<file path="config.mk">
export PLATFORM = asap7
export DESIGN_NAME = sync_fifo_param
export DESIGN_NICKNAME = d
export VERILOG_FILES = /design/src/rtl/sync_fifo_param.sv
export SDC_FILE = /design/constraint.sdc
export NUM_CORES = 1
export LEC_CHECK = 0
export BUFFER_PORTS_ARGS = -buffer_cell BUFx2_ASAP7_75t_R
export CORE_MARGIN = 1.2
export CORE_UTILIZATION = 38
export CORNER = BC
export CTS_BUF_LIST = BUFx2_ASAP7_75t_R BUFx4_ASAP7_75t_R BUFx8_ASAP7_75t_R
export DETAILED_ROUTE_END_ITERATION = 7
export PLACE_DENSITY_LB_ADDON = 0.12
export SYNTH_ARGS = -nofsm -noshare
export SYNTH_HDL_FRONTEND = slang
export SYNTH_SLANG_ARGS = --single-unit
</file>
<file path="constraint.sdc">
# times in ps, capacitances in fF
create_clock -name clk -period 830 [get_ports clk]
set_input_delay 166 -clock clk [delete_from_list [all_inputs] [get_ports clk]]
set_output_delay 166 -clock clk [all_outputs]
set_load 5 [all_outputs]
</file>
<file path="src/rtl/sync_fifo_param.sv">
// Parametrised single-clock FIFO with occupancy count, thresholds, flush and sticky error flags.
// Define SYNC_FIFO_FWFT_EN for first-word fall-through reads; default is registered-read mode.
module sync_fifo_param #(
  parameter int DATA_W   = 8,
  parameter int DEPTH    = 16,
  parameter int AF_LEVEL = DEPTH - 2,
  parameter int AE_LEVEL = 2
) (
  input  logic                       clk,
  input  logic                       rst_n,
  input  logic                       clr,
  input  logic                       wr_en,
  input  logic [DATA_W-1:0]          wr_data,
  input  logic                       rd_en,
  output logic [DATA_W-1:0]          rd_data,
  output logic                       rd_valid,
  output logic                       full,
  output logic                       empty,
  output logic                       almost_full,
  output logic                       almost_empty,
  output logic [$clog2(DEPTH+1)-1:0] count,
  output logic                       overflow,
  output logic                       underflow
);

  localparam int CNT_W = $clog2(DEPTH + 1);
  localparam int PTR_W = (DEPTH > 1) ? $clog2(DEPTH) : 1;

  localparam logic [CNT_W-1:0] FULL_CNT = CNT_W'(DEPTH);
  localparam logic [CNT_W-1:0] AF_CNT   = CNT_W'(AF_LEVEL);
  localparam logic [CNT_W-1:0] AE_CNT   = CNT_W'(AE_LEVEL);
  localparam logic [PTR_W-1:0] LAST_PTR = PTR_W'(DEPTH - 1);

  logic [DATA_W-1:0] mem [DEPTH];
  logic [PTR_W-1:0]  wr_ptr;
  logic [PTR_W-1:0]  rd_ptr;
  logic              wr_acc;
  logic              rd_acc;

  // Explicit wrap compare keeps non-power-of-two depths inside the array.
  function automatic logic [PTR_W-1:0] ptr_inc(input logic [PTR_W-1:0] p);
    return (p == LAST_PTR) ? '0 : p + 1'b1;
  endfunction

  assign full         = (count == FULL_CNT);
  assign empty        = (count == '0);
  assign almost_full  = (count >= AF_CNT);
  assign almost_empty = (count <= AE_CNT);

  assign wr_acc = wr_en & ~full & ~clr;
  assign rd_acc = rd_en & ~empty & ~clr;

  always_ff @(posedge clk or negedge rst_n) begin
    if (!rst_n) begin
      wr_ptr    <= '0;
      rd_ptr    <= '0;
      count     <= '0;
      overflow  <= 1'b0;
      underflow <= 1'b0;
    end else if (clr) begin
      wr_ptr    <= '0;
      rd_ptr    <= '0;
      count     <= '0;
      overflow  <= 1'b0;
      underflow <= 1'b0;
    end else begin
      if (wr_acc) wr_ptr <= ptr_inc(wr_ptr);
      if (rd_acc) rd_ptr <= ptr_inc(rd_ptr);
      case ({wr_acc, rd_acc})
        2'b10:   count <= count + 1'b1;
        2'b01:   count <= count - 1'b1;
        default: count <= count;
      endcase
      if (wr_en && full)  overflow  <= 1'b1;
      if (rd_en && empty) underflow <= 1'b1;
    end
  end

  // Storage is deliberately not reset or flushed; pointers and count define validity.
  always_ff @(posedge clk) begin
    if (wr_acc) mem[wr_ptr] <= wr_data;
  end

`ifdef SYNC_FIFO_FWFT_EN
  logic [DATA_W-1:0] hold_q;

  // Remember the presented head so rd_data holds once the FIFO drains or is flushed.
  always_ff @(posedge clk or negedge rst_n) begin
    if (!rst_n)      hold_q <= '0;
    else if (!empty) hold_q <= mem[rd_ptr];
  end

  assign rd_data  = empty ? hold_q : mem[rd_ptr];
  assign rd_valid = ~empty;
`else
  logic [DATA_W-1:0] rd_data_q;
  logic              rd_valid_q;

  always_ff @(posedge clk or negedge rst_n) begin
    if (!rst_n) begin
      rd_data_q  <= '0;
      rd_valid_q <= 1'b0;
    end else begin
      rd_valid_q <= rd_acc;
      if (rd_acc) rd_data_q <= mem[rd_ptr];
    end
  end

  assign rd_data  = rd_data_q;
  assign rd_valid = rd_valid_q;
`endif

endmodule

</file>
<file path="asap7_excerpts/config.mk">
# Some lines of asap7/config.mk
# A value set with ?= is a default, which the design's own settings replace.
export DONT_USE_CELLS          = *x1p*_ASAP7* *xp*_ASAP7*
export DONT_USE_CELLS          += SDF* ICG*
export IO_PLACER_H             ?= M4
export IO_PLACER_V             ?= M5
export MIN_ROUTING_LAYER       ?= M2
export MIN_CLK_ROUTING_LAYER   ?= M4
export MAX_ROUTING_LAYER       ?= M7
</file>
<file path="asap7_excerpts/tech.lef">
# Some lines of asap7/lef/asap7_tech_1x_201209.lef
LAYER M2
  TYPE ROUTING ;
  DIRECTION HORIZONTAL ;
  WIDTH 0.018 ;
  PITCH 0.045 0.036 ;
END M2
LAYER M3
  TYPE ROUTING ;
  DIRECTION VERTICAL ;
  PITCH 0.036 ;
  WIDTH 0.018 ;
END M3
LAYER M4
  TYPE ROUTING ;
  DIRECTION HORIZONTAL ;
  PITCH 0.048 ;
  WIDTH 0.024 ;
END M4
LAYER M5
  TYPE ROUTING ;
  DIRECTION VERTICAL ;
  PITCH 0.048 ;
  WIDTH 0.024 ;
END M5
LAYER M6
  TYPE ROUTING ;
  DIRECTION HORIZONTAL ;
  PITCH 0.064 ;
  WIDTH 0.032 ;
END M6
LAYER M7
  TYPE ROUTING ;
  DIRECTION VERTICAL ;
  PITCH 0.064 ;
  WIDTH 0.032 ;
  TYPE ROUTING ;
  DIRECTION VERTICAL ;
END M7
# Some lines of asap7/lef/asap7sc7p5t_28_R_1x_220121a.lef
SITE asap7sc7p5t
  CLASS CORE ;
  SIZE 0.054 BY 0.270 ;
END asap7sc7p5t
</file>
<file path="asap7_excerpts/setRC.tcl">
# Some lines of asap7/setRC.tcl
# Resistance in kohm and capacitance in fF, per um of wire. Final timing uses extracted values instead.
set_layer_rc -layer M2 -resistance 4.62311E-02 -capacitance 1.84542E-01
set_layer_rc -layer M3 -resistance 3.63251E-02 -capacitance 1.53955E-01
set_layer_rc -layer M4 -resistance 2.03083E-02 -capacitance 1.89434E-01
set_layer_rc -layer M5 -resistance 1.93005E-02 -capacitance 1.71593E-01
set_layer_rc -layer M6 -resistance 1.18619E-02 -capacitance 1.76146E-01
set_layer_rc -layer M7 -resistance 1.25311E-02 -capacitance 1.47030E-01
set_wire_rc -signal -resistance 3.23151E-02 -capacitance 1.73323E-01
set_wire_rc -clock -resistance 5.13971E-02 -capacitance 1.44549E-01
</file>
<file path="asap7_excerpts/cells.lib">
/* Parts of the Liberty data used for synthesis and timing (excerpt, values as in the source). It
   holds, for a selection of cell families, the type with the most total area after synthesis of the
   first run. Some cells of the worst setup path after layout of the first run are included. Some of
   that path's arcs have their delay table, with only the index points near the path's slews and
   loads. Units and nominal conditions, the same in each file, are given once. Other cells,
   attributes and tables are omitted. */
/* asap7/lib/NLDM/asap7sc7p5t_AO_RVT_FF_nldm_211120.lib.gz */
library (asap7sc7p5t_AO_RVT_FF_nldm_211120) {
  delay_model : table_lookup;
  capacitive_load_unit (1,ff);
  leakage_power_unit : "1pW";
  time_unit : "1ps";
  voltage_unit : "1V";
  nom_temperature : 0;
  nom_voltage : 0.77;
  operating_conditions (PVT_0P77V_0C) {
    process : 1;
    temperature : 0;
    voltage : 0.77;
  }
  cell (AO21x1_ASAP7_75t_R) {
    area : 0.08748;
    leakage_power () {
      value : 82.0151;
    }
    pin (Y) {
      direction : output;
      function : "(A1 * A2) + (B)";
    }
    pin (A1) {
      direction : input;
      capacitance : 0.620008;
      rise_capacitance : 0.620008;
      fall_capacitance : 0.611597;
    }
    pin (A2) {
      direction : input;
      capacitance : 0.634173;
      rise_capacitance : 0.634173;
      fall_capacitance : 0.634001;
    }
    pin (B) {
      direction : input;
      capacitance : 0.634463;
      rise_capacitance : 0.626818;
      fall_capacitance : 0.634463;
    }
  }
}
/* asap7/lib/NLDM/asap7sc7p5t_INVBUF_RVT_FF_nldm_220122.lib.gz */
library (asap7sc7p5t_INVBUF_RVT_FF_nldm_211120) {
  lu_table_template (delay_template_7x7_x1) {
    variable_1 : input_net_transition;
    variable_2 : total_output_net_capacitance;
  }
  cell (BUFx2_ASAP7_75t_R) {
    area : 0.0729;
    pin (Y) {
      direction : output;
      function : "A";
      timing () {
        related_pin : "A";
        timing_sense : positive_unate;
        timing_type : combinational;
        cell_rise (delay_template_7x7_x1) {
          index_1 ("10, 20, 40");
          index_2 ("2.88, 5.76");
          values ( \
            "16.6819, 20.7855", \
            "19.4002, 23.4934", \
            "23.184, 27.2907" \
          );
        }
      }
    }
    pin (A) {
      direction : input;
      capacitance : 0.577042;
      rise_capacitance : 0.577042;
      fall_capacitance : 0.576706;
    }
  }
  cell (INVx2_ASAP7_75t_R) {
    area : 0.05832;
    pin (Y) {
      direction : output;
      function : "!A";
      timing () {
        related_pin : "A";
        timing_sense : negative_unate;
        timing_type : combinational;
        cell_rise (delay_template_7x7_x1) {
          index_1 ("40, 80, 160");
          index_2 ("2.88, 5.76");
          values ( \
            "14.9511, 21.1601", \
            "20.1642, 28.4331", \
            "27.3995, 38.5863" \
          );
        }
      }
    }
    pin (A) {
      direction : input;
      capacitance : 1.32045;
      rise_capacitance : 1.31949;
      fall_capacitance : 1.32045;
    }
  }
}
/* asap7/lib/NLDM/asap7sc7p5t_SIMPLE_RVT_FF_nldm_211120.lib.gz */
library (asap7sc7p5t_SIMPLE_RVT_FF_nldm_250407) {
  lu_table_template (delay_template_7x7) {
    variable_1 : input_net_transition;
    variable_2 : total_output_net_capacitance;
  }
  cell (AND4x1_ASAP7_75t_R) {
    area : 0.10206;
    pin (Y) {
      direction : output;
      function : "(A * B * C * D)";
      timing () {
        related_pin : "C";
        timing_sense : positive_unate;
        timing_type : combinational;
        cell_rise (delay_template_7x7) {
          index_1 ("40, 80, 160");
          index_2 ("2.88, 5.76, 11.52");
          values ( \
            "33.5261, 42.048, 57.6613", \
            "37.1619, 45.7675, 61.5482", \
            "42.7477, 51.4943, 67.2519" \
          );
        }
      }
    }
    pin (A) {
      direction : input;
      capacitance : 0.65759;
      rise_capacitance : 0.656388;
      fall_capacitance : 0.65759;
    }
    pin (B) {
      direction : input;
      capacitance : 0.613859;
      rise_capacitance : 0.613859;
      fall_capacitance : 0.603316;
    }
    pin (C) {
      direction : input;
      capacitance : 0.612111;
      rise_capacitance : 0.612111;
      fall_capacitance : 0.600632;
    }
    pin (D) {
      direction : input;
      capacitance : 0.630056;
      rise_capacitance : 0.630056;
      fall_capacitance : 0.617848;
    }
  }
  cell (NAND2x2_ASAP7_75t_R) {
    area : 0.1458;
    pin (Y) {
      direction : output;
      function : "(!A) + (!B)";
      timing () {
        related_pin : "B";
        timing_sense : negative_unate;
        timing_type : combinational;
        cell_fall (delay_template_7x7) {
          index_1 ("40, 80");
          index_2 ("11.52, 23.04");
          values ( \
            "25.558, 38.0818", \
            "32.4248, 48.6971" \
          );
        }
      }
    }
    pin (A) {
      direction : input;
      capacitance : 2.09909;
      rise_capacitance : 2.09909;
      fall_capacitance : 2.03619;
    }
    pin (B) {
      direction : input;
      capacitance : 2.22176;
      rise_capacitance : 2.21795;
      fall_capacitance : 2.22176;
    }
  }
  cell (NOR2x1_ASAP7_75t_R) {
    area : 0.08748;
    cell_leakage_power : 45.8729;
    leakage_power () {
      value : 45.8729;
    }
    pin (Y) {
      direction : output;
      function : "(!A * !B)";
    }
    pin (A) {
      direction : input;
      capacitance : 1.08944;
      rise_capacitance : 1.05275;
      fall_capacitance : 1.08944;
    }
    pin (B) {
      direction : input;
      capacitance : 1.10419;
      rise_capacitance : 1.10419;
      fall_capacitance : 1.10223;
    }
  }
}
/* asap7/lib/NLDM/asap7sc7p5t_SEQ_RVT_FF_nldm_220123.lib */
library (asap7sc7p5t_SEQ_RVT_FF_nldm_220123) {
  lu_table_template (delay_template_7x7) {
    variable_1 : input_net_transition;
    variable_2 : total_output_net_capacitance;
  }
  cell (DFFASRHQNx1_ASAP7_75t_R) {
    area : 0.37908;
    pin (QN) {
      direction : output;
      function : "IQN";
      timing () {
        related_pin : "CLK";
        timing_sense : non_unate;
        timing_type : rising_edge;
        cell_rise (delay_template_7x7) {
          index_1 ("10, 20");
          index_2 ("1.44, 2.88, 5.76");
          values ( \
            "42.001, 47.8334, 57.5094", \
            "44.7092, 50.5411, 60.2201" \
          );
        }
      }
    }
    pin (CLK) {
      direction : input;
      capacitance : 0.503152;
      rise_capacitance : 0.503152;
      fall_capacitance : 0.502958;
    }
    pin (D) {
      direction : input;
      capacitance : 0.623429;
      rise_capacitance : 0.623429;
      fall_capacitance : 0.620511;
    }
    pin (RESETN) {
      direction : input;
      capacitance : 0.802909;
      rise_capacitance : 0.802909;
      fall_capacitance : 0.800303;
    }
    pin (SETN) {
      direction : input;
      capacitance : 1.16446;
      rise_capacitance : 1.16211;
      fall_capacitance : 1.16446;
    }
    ff (IQN,IQNN) {
      clear : "!SETN";
      clocked_on : "CLK";
      next_state : "!D";
      preset : "!RESETN";
    }
  }
  cell (DFFHQNx1_ASAP7_75t_R) {
    area : 0.2916;
    leakage_power () {
      value : 150.698;
    }
    pin (QN) {
      direction : output;
      function : "IQN";
    }
    pin (CLK) {
      direction : input;
      capacitance : 0.52201;
      rise_capacitance : 0.517449;
      fall_capacitance : 0.52201;
    }
    pin (D) {
      direction : input;
      capacitance : 0.62135;
      rise_capacitance : 0.62135;
      fall_capacitance : 0.619256;
    }
    ff (IQN,IQNN) {
      clocked_on : "CLK";
      next_state : "!D";
    }
  }
}
</file>
# Cells and area after synthesis of the first run, for the excerpt's cell types
# synth_cell_usage
cell_type,count,total_area_um2
DFFHQNx1,128,37.325
AO21x1,177,15.484
NOR2x1,122,10.673
DFFASRHQNx1,24,9.098
BUFx2,52,3.791
AND4x1,19,1.939
NAND2x2,2,0.292
INVx2,3,0.175
types not in the excerpt (27),279,26.638
all cells,806,105.413

# Cell delays on the worst setup path of the routed design of the first run
# Loads are pin plus wire capacitance. Wire resistance can move a delay away from a plain table lookup.
# layout_launch
path_kind,reg2out
launch_clock_arrival_ps,59.6
# layout_arcs
cell_type,pins,edge_in_out,wire_delay_in_ps,input_transition_ps,fanout,output_load_fF,arc_delay_ps
DFFASRHQNx1,CLK -> QN,rise -> rise,0.0,15.4,6,5.62,58.0
AND4x1,C -> Y,rise -> rise,1.0,44.3,7,9.85,52.9
NAND2x2,B -> Y,rise -> fall,1.4,66.6,16,13.79,31.9
INVx2,A -> Y,fall -> rise,0.7,49.0,6,4.67,20.1
BUFx2,A -> Y,rise -> rise,0.4,26.5,1,5.17,23.6
# layout_capture
arrival_time_ps,250.2
required_time_ps,664.0
path_slack_ps,413.8

==> summary.txt, run 1 <==
Clock tree
  • Cts hold-fix bufs: 0
  • Setup Buffers After CTS: 0
  • Worst-Skew Late Latency: 64 ps
  • Clock root buffer: BUFx4
  • H-tree depth: 4
  • CTS clk-pin slew, worst paths: 16 ps
  • Clock buffer depth: 2
  • CTS sink cnt: 152
  • Post-CTS Resized: 0
  • Total CTS buffers: 17
  • CTS tree: done

Yosys
  • Synth Flop Type: DFFHQNx1
  • Sequential element share of the synthesized area: 44.0%
  • Netlist cell types: 35
  • Post-synthesis cell count: 806
  • Yosys warns: 1
  • Fraction of registers with async set/reset: 15.8%
  • Yosys reg bits: 152
  • Synthesized area per cell: 0.131 sq um
  • Netlist Area Pre-Place: 105 sq um

Timing
  • Tmin final: 416 ps
  • Final setup viols: 0
  • RSZ-0062 raised after global routing: false
  • Slew HR: 54.4%
  • Final worst slack: 414 ps
  • Fin Setup TNS: 0 ps
  • Fin. max-slew vios: 0
  • Tcrit/Tclk final: 50.1%
  • Fin Hold WS: 34.6 ps
  • Fin. Hold Viols: 0
  • Worst slew pin tran: 146 ps
  • Fmax: 2.40 GHz
  • Post-Route Skew: 8.33 ps

Die
  • CORE AREA: 273 sq um
  • Rows: 61
  • I/O Pins: 33
  • Die Ht: 19.1 microns
  • Die W: 19.1 microns
  • Die Area: 363 sq um
  • Initial core utilization: 38.6%

Global route
  • GR Layer Usage M4: 1.81%
  • Largest net degree at the start of global routing: 61
  • Vias in the first global route: 6358
  • GR Overflow Total: 0
  • M3 usage: 15.2%
  • GRT Util Overall: 7.50%
  • M2 GRT Util: 18.1%
  • Most used routing layer: M2
  • First-pass GRT wire length: 3420 microns

Placed design
  • Number of I/O port buffers: 32
  • Setup WS pre-CTS: 399 ps
  • GPL Wtd Cong: 0.544
  • Post-DP HPWL: 1500 microns

Power and ir drop
  • PwrDens: 8470 mW/mm^2
  • Leak: 67.6 nW
  • Worst VDD drop: 4.77 mV

Worst hold path
  • Hold Crit Class: reg -> reg
  • Worst hold start: mem[15][0]$_DFFE_PP_

Run status
  • Outcome: finished clean

Critical path
  • Crit path kind: reg -> out
  • Critical Path Start Type: flop
  • Worst reg2reg startpoint: count[2]$_DFFE_PN0P_
  • Worst-path fanout max: 16
  • CP Capture Type: output pin
  • CP Launch Point: count[2]$_DFFE_PN0P_
  • Arrival time worst endpoint: 250 ps
  • CP required: 664 ps

Final layout
  • Nets: 827
  • Multi-input logic area: 51.2 sq um
  • Share of layout cells above drive strength 1: 21.0%
  • Fillers: 1355
  • Syn-to-layout area delta: 7.22%
  • Commonest non-fill, non-tap cell in the layout: AO21x1
  • Commonest non-fill, non-tap cells in the layout: AO21x1 (177), DFFHQNx1 (128), NOR2x1 (122), AND2x2 (62), INVx1 (45)
  • Number of inserted diodes: 0
  • Storage cell area: 46.4 sq um

Detailed routing
  • DRT Pass-1 Iters: 3
  • DR vias/cell: 7.34
  • DR WL/cell: 2.36 microns
  • # DRC: 0
  • WL final: 2240 microns
  • First-iteration detailed-routing DRC count: 197
  • Post-route ant nets: 0
  • Via count: 6947

Job
  • Maxcap violations: 0
==> per-stage QoR <==
step / cell area [sq um] / std cells / util [%] / power (mW)
after floorplan: 106 / 829 / - / 0.691
after global placement: 107 / 915 / 39.2 / 0.728
after detailed placement: 107 / 915 / 39.2 / 0.730
after CTS: 113 / 947 / 41.4 / 0.962
after global routing: 113 / 947 / 41.4 / 0.988
final: 113 / 947 / 41.4 / 0.957
==> critical path: stages (launching register included) <==
cell and delay (ps):
DFFASRHQNx1 58, AND4x1 53, NAND2x2 32, INVx2 20, BUFx2 24
==> synthesized netlist by cell type, drive strengths merged (13+ instances only) <==
library cell  number  area [sq um]
AND2              62          5.42
AND3              13          1.14
AND4              19          1.94
AO21             178          15.6
AO221             16          2.33
BUF               70          5.54
DFFASRHQN         24          9.10
DFFHQN           128          37.3
INV               49          2.23
NAND2             35          3.18
NOR2             122          10.7
OA211             20          2.33
OR3               13          1.15
==> power breakdown <==
part           internal, mW  switching, mW  leakage, nW
clock                 0.111          0.128         3.95
sequential            0.345         0.0455         19.3
combinational         0.151          0.177         44.3
total                 0.607          0.350         67.6
==> cell families (layout without fill, tap and decap cells) <==
logic type      count (synthesis)  after routing  share of synthesized area (%)
simple gates                  277            277                           23.8
other cells                     1             24                         0.0415
buf+inv                       119            115                           7.37
fa+ha+maj                       2              2                          0.387
xor+xnor                        2              2                          0.318
compound gates                253            253                           24.1
flops                         152            152                           44.0
==> worst paths after layout <==
check / depth (start not counted) / slack [ps] / endpoint
max: 4 / 414 / full
min reg2reg: 1 / 35 / mem[15][0]$_DFFE_PP_
min in group asynchronous: 1 / 116 / count[1]$_DFFE_PN0P_
max reg2reg: 9 / 514 / count[3]$_DFFE_PN0P_
min: 1 / 35 / mem[15][0]$_DFFE_PP_
max in group asynchronous: 1 / 690 / rd_data[0]$_DFFE_PN0P_
==> routing by layer <==
layer / routed length, microns / part of all wire [%]
M7: 0 / 0
M6: 0 / 0
M5: 32 / 1.4
M4: 117 / 5.2
M3: 1090 / 49
M2: 993 / 44
==> registers in the layout, summed over array words and instances, names as in the netlist <==
name	count
underflow	1
wr_ptr	4
count	5
overflow	1
rd_data	8
rd_valid	1
rd_ptr	4
mem	128
==> cell type report <==
type	count	area share, %
multi-input combinational	534	45.3
tap	122	3.15
tie	24	0.929
inverter	49	1.97
timing repair buffer	34	2.22
clock inverter	14	2.66
sequential	152	41.1
clock buffer	18	2.72
No activity file was read; power rests on OpenSTA's default activity.
==> run 2, diff against run 1 <==
==> constraint.sdc (replaced) <==
# times in ps, capacitances in fF
create_clock -name clk -period 360 [get_ports clk]
set_input_delay 72 -clock clk [delete_from_list [all_inputs] [get_ports clk]]
set_output_delay 72 -clock clk [all_outputs]
set_load 5 [all_outputs]
==> run 2 against run 1 <==
Compared with the run above:
- sequential power is 130% higher
- combinational power up 140%
- via count decreased by 0.58%
- largest power group unchanged
- core utilization fell by 0.49 points
- global-route usage fell by 0.074 points
- setup slack got worse by 370 ps
- clock power up 110%
- die area is the same
==> summary.txt, run 2 (synthesis results as in run 1) <==
Run status
  • Outcome: finished clean

Power and ir drop
  • P_sw: 0.766 mW
  • PwrDens: 19400 mW/mm^2
  • Leak: 67.6 nW
  • Combinational power share: 35.8%
  • Clk pwr share: 23.3%
  • Sequential Power Share: 40.9%
  • Sw Ratio: 35.4%
  • Worst VDD drop: 14.5 mV
  • Cell Int Power: 1.40 mW

Detailed routing
  • # DRC: 0
  • DR WL/cell: 2.32 microns
  • DRT Pass-1 Iters: 4
  • Via count: 6907
  • Post-route ant nets: 0
  • WL final: 2200 microns
  • DR vias/cell: 7.29
  • First-iteration detailed-routing DRC count: 123

Timing
  • Fmax: 3.16 GHz
  • RSZ-0062 raised after global routing: false
  • Post-Route Skew: 4.35 ps
  • Fin. max-slew vios: 0
  • Fin. Hold Viols: 0
  • Tcrit/Tclk final: 87.8%
  • Fin Setup TNS: 0 ps
  • Worst slew pin tran: 160 ps
  • Final worst slack: 44.0 ps
  • Slew HR: 50.1%
  • Tmin final: 316 ps
  • Final setup viols: 0

Placed design
  • GPL Wtd Cong: 0.545
  • Post-DP HPWL: 1460 microns
  • Number of I/O port buffers: 32
  • Setup WS pre-CTS: 55.5 ps

Critical path
  • Critical Path Start Type: flop
  • Arrival time worst endpoint: 244 ps
  • CP required: 288 ps
  • Worst-path fanout max: 16
  • CP Capture Type: output pin
  • Crit path kind: reg -> out

Clock tree
  • Worst-Skew Late Latency: 59 ps
  • CTS tree: done
  • CTS clk-pin slew, worst paths: 14 ps
  • H-tree depth: 4
  • CTS sink cnt: 152
  • Total CTS buffers: 17
  • Setup Buffers After CTS: 0
  • Cts hold-fix bufs: 0
  • Clock root buffer: BUFx4
  • Clock buffer depth: 2
  • Post-CTS Resized: 0

Global route
  • GR Overflow Total: 0
  • First-pass GRT wire length: 3410 microns
  • GRT Util Overall: 7.43%
  • Vias in the first global route: 6345
  • Largest net degree at the start of global routing: 84

Die
  • I/O Pins: 33
  • Die Ht: 19.1 microns
  • Die Area: 363 sq um
  • CORE AREA: 273 sq um
  • Die W: 19.1 microns
  • Rows: 61
  • Initial core utilization: 38.6%

Worst hold path
  • Hold Crit Class: in -> async

Final layout
  • Commonest non-fill, non-tap cells in the layout: AO21x1 (177), DFFHQNx1 (128), NOR2x1 (122), AND2x2 (62), INVx1 (45)
  • Syn-to-layout area delta: 5.96%
  • Commonest non-fill, non-tap cell in the layout: AO21x1
  • Nets: 830
  • Largest register FFs: 128
  • Share of layout cells above drive strength 1: 21.1%
  • Number of inserted diodes: 0
  • Most flops, register: mem

Job
  • Maxcap violations: 0
run 2: cell count changes in the layout (fill, tap and decap cells not counted):
cell          previous run  this run
BUFx6f                   0         2
BUFx8                   17        18
CKINVDCx5p33             3         1
INVx5                    1         2
BUFx3                    2         3
INVx8                    1         0
INVx2                    3         5
INVx4                    2         4
INVx6                    1         0
CKINVDCx8                1         0
CKINVDCx6p67             3         0
run 2: metrics by stage:
stage / utilization (%) / std cells / area [sq um] / total power [mW] / hold WS, ps
6_report: 40.9 / 948 / 112 / 2.17 / 22.7
3_3_place_gp: 39.3 / 918 / 107 / 1.68 / 34.2
3_5_place_dp: 39.3 / 918 / 107 / 1.69 / 34.4
4_1_cts: 40.9 / 948 / 112 / 2.18 / 22.8
5_1_grt: 40.9 / 948 / 112 / 2.24 / 21.3
2_1_floorplan: - / 829 / 106 / 1.59 / 33.4
run 2: final timing paths:
| kind | end | cells past startpoint | slack [ps] | from |
|---|---|---|---|---|
| setup / recovery | full | 4 | 44 | count[2]$_DFFE_PN0P_ |
| hold / removal | count[2]$_DFFE_PN0P_ | 1 | 23 | rst_n |
| setup reg to reg | count[3]$_DFFE_PN0P_ | 9 | 51 | count[2]$_DFFE_PN0P_ |
| hold reg to reg | mem[15][4]$_DFFE_PP_ | 1 | 34 | mem[15][4]$_DFFE_PP_ |
| max in group asynchronous | rd_data[6]$_DFFE_PN0P_ | 1 | 312 | rst_n |
| min in group clk | mem[15][4]$_DFFE_PP_ | 1 | 34 | mem[15][4]$_DFFE_PP_ |
run 2: layer usage:
layer / GRT usage (%) / wire length, microns / up-vias
M7: 0 / 0 / -
M6: 0 / 0 / 0
M5: 1.55 / 40 / 0
M4: 1.78 / 128 / 43
M3: 14.9 / 1060 / 287
M2: 18.0 / 977 / 3876
M1: - / - / 2701
run 2: power groups by stage:
stage	registers [mW]	logic, mW	clock network, mW
floorplan	0.891	0.703	0
global placement	0.906	0.776	0
detailed placement	0.906	0.780	0
CTS	0.887	0.783	0.511
global route	0.891	0.816	0.531
finish	0.886	0.776	0.505
run 2: critical path: stages, from the launching register on:
cell and delay [ps]:
DFFASRHQNx1 57, AND4x1 51, NAND2x2 30, INVx2 20, BUFx2 24
run 2: layout make-up:
| type | instances | area, sq um |
|---|---|---|
| Clock buffer | 19 | 3.25 |
| Clock inverter | 11 | 1.12 |
| Fill cell | 1370 | 161 |
| Inverter | 49 | 2.23 |
| Multi-Input combinational cell | 534 | 51.2 |
| Sequential cell | 152 | 46.4 |
| Tap cell | 122 | 3.56 |
| Tie cell | 24 | 1.05 |
| Timing Repair Buffer | 37 | 2.89 |
==> run 3, diff against run 2 <==
--- a/config.mk
+++ b/config.mk
@@ -6,10 +6,12 @@
 export NUM_CORES = 1
 export LEC_CHECK = 0
 export BUFFER_PORTS_ARGS = -buffer_cell BUFx2_ASAP7_75t_R
+export CORE_ASPECT_RATIO = 0.6
 export CORE_MARGIN = 1.2
 export CORE_UTILIZATION = 38
 export CORNER = BC
 export CTS_BUF_LIST = BUFx2_ASAP7_75t_R BUFx4_ASAP7_75t_R BUFx8_ASAP7_75t_R
+export CTS_CLUSTER_SIZE = 25
 export DETAILED_ROUTE_END_ITERATION = 7
 export PLACE_DENSITY_LB_ADDON = 0.12
 export SYNTH_ARGS = -nofsm -noshare
==> run 3 against run 2 <==
Compared with the run above:
- clock-buffer cell count is 4 higher
- clock skew is 0.18 ps higher
- register-to-register slack worse by 2 ps
- hold slack better by 11 ps
- setup slack better by 5.1 ps
- cell count is 2.4% lower
- die area is 0.72% higher
==> summary.txt, run 3 (synthesis results as in run 1) <==
Timing
  • Post-Route Skew: 4.53 ps
  • Tcrit/Tclk final: 86.4%
  • Worst slew pin tran: 179 ps
  • Final setup viols: 0
  • Fin. max-slew vios: 0
  • Fmax: 3.22 GHz
  • Tmin final: 311 ps
  • Slew HR: 43.9%
  • RSZ-0062 raised after global routing: false
  • Fin Setup TNS: 0 ps
  • Fin. Hold Viols: 0

Final layout
  • Largest register FFs: 128
  • Syn-to-layout area delta: 5.41%
  • Number of inserted diodes: 0
  • Fin area: 111 sq um
  • Nets: 833
  • Share of layout cells above drive strength 1: 21.4%
  • Commonest non-fill, non-tap cell in the layout: AO21x1
  • Most flops, register: mem
  • Commonest non-fill, non-tap cells in the layout: AO21x1 (177), DFFHQNx1 (128), NOR2x1 (122), AND2x2 (62), INVx1 (46)
  • End-of-flow core utilization: 40.8%

Critical path
  • CP Launch Point: count[2]$_DFFE_PN0P_
  • Internal reg-to-reg setup slack: 49 ps
  • CP Capture Type: flop
  • Arrival time worst endpoint: 346 ps
  • Worst-path fanout max: 7
  • Worst setup endpoint: count[3]$_DFFE_PN0P_
  • Critical Path Start Type: flop
  • CP required: 395 ps
  • Worst reg2reg startpoint: count[2]$_DFFE_PN0P_
  • Reg2Reg Depth: 9
  • Worst R2R End: count[3]$_DFFE_PN0P_
  • Crit path kind: reg -> reg

Clock tree
  • Worst-Skew Late Latency: 49 ps
  • Cts hold-fix bufs: 0
  • CTS sink cnt: 152
  • CTS tree: done
  • Post-CTS Resized: 0
  • Clock buffer depth: 2
  • CTS clk-pin slew, worst paths: 13 ps
  • Setup Buffers After CTS: 0
  • H-tree depth: 4
  • Total CTS buffers: 17
  • Clock root buffer: BUFx8

Power and ir drop
  • PwrDens: 19700 mW/mm^2
  • Leak: 68.0 nW
  • Total Power: 2.19 mW
  • Worst VDD drop: 6.93 mV

Global route
  • Largest net degree at the start of global routing: 51
  • GRT Util Overall: 8.14%
  • GR Overflow Total: 0
  • Vias in the first global route: 6288
  • First-pass GRT wire length: 3590 microns

Placed design
  • Number of I/O port buffers: 32
  • GPL Wtd Cong: 0.580
  • Post-DP HPWL: 1600 microns
  • DP Area: 107 sq um

Die
  • Rows: 47
  • I/O Pins: 33
  • Die Ht: 15.3 microns
  • CORE AREA: 272 sq um
  • Die Area: 366 sq um
  • Initial core utilization: 38.7%
  • Die W: 23.9 microns

Detailed routing
  • First-iteration detailed-routing DRC count: 169
  • DRT Pass-1 Iters: 4
  • WL final: 2380 microns
  • Post-route ant nets: 0
  • Via count: 7163
  • DR vias/cell: 7.74
  • # DRC: 0
  • DR WL/cell: 2.57 microns

Worst hold path
  • Hold Crit Class: in -> async

Run status
  • Outcome: finished clean

Job
  • Maxcap violations: 0
## run 3: cell count changes in the layout (fill, tap and decap cells not counted)
cell	change
INVx2	+2
CKINVDCx5p33	-1
INVx4	-2
BUFx3	+4
BUFx6f	-1
INVx1	+1
BUFx4	-1
INVx5	-2
BUFx8	+3
BUFx2	+2
## run 3: per-layer routing
metal	global-route usage [%]	vias up	wire, microns
M1	-	2707	-
M2	22.4	4008	1170
M3	13.4	408	962
M4	2.39	40	207
M5	1.82	0	45
M6	0	0	0
M7	0	-	0
## run 3: report_power, final
group | switching (mW) | internal, mW
combinational | 0.427 | 0.354
clock | 0.238 | 0.279
sequential | 0.0936 | 0.797
total | 0.758 | 1.43
## run 3: worst min-delay path by stage
stage                       endpoint  slack [ps]
6_report       underflow$_DFFE_PN0P_          34
5_1_grt        underflow$_DFFE_PN0P_          32
4_1_cts        underflow$_DFFE_PN0P_          32
3_5_place_dp    mem[15][3]$_DFFE_PP_          35
3_3_place_gp    mem[15][4]$_DFFE_PP_          34
2_1_floorplan   mem[15][0]$_DFFE_PP_          33
## run 3: layout make-up
class,instances,area (sq um)
Clock inverter,9,0.583
Tap cell,94,2.74
Inverter,49,2.23
Fill cell,1317,161
Timing Repair Buffer,40,3.09
Tie cell,24,1.05
Multi-Input combinational cell,534,51.2
Sequential cell,152,46.4
Clock buffer,23,3.82
## run 3: through the flow
step | hold slack, ps | cells | worst slack [ps]
2_1_floorplan | 33.4 | 829 | 64.4
3_3_place_gp | 34.2 | 893 | 55.6
3_5_place_dp | 34.5 | 893 | 51.6
4_1_cts | 32.5 | 925 | 49.4
5_1_grt | 32.4 | 925 | 35.6
6_report | 33.5 | 925 | 49.1
## run 3: worst max-delay path, stage by stage (launching register included)
cell         delay, ps
DFFASRHQNx1         56
AND4x1              51
NAND2x2             20
OA211x2             41
FAx1                23
INVx1               16
FAx1                33
AND3x1              21
AO32x1              17
AO22x1              17
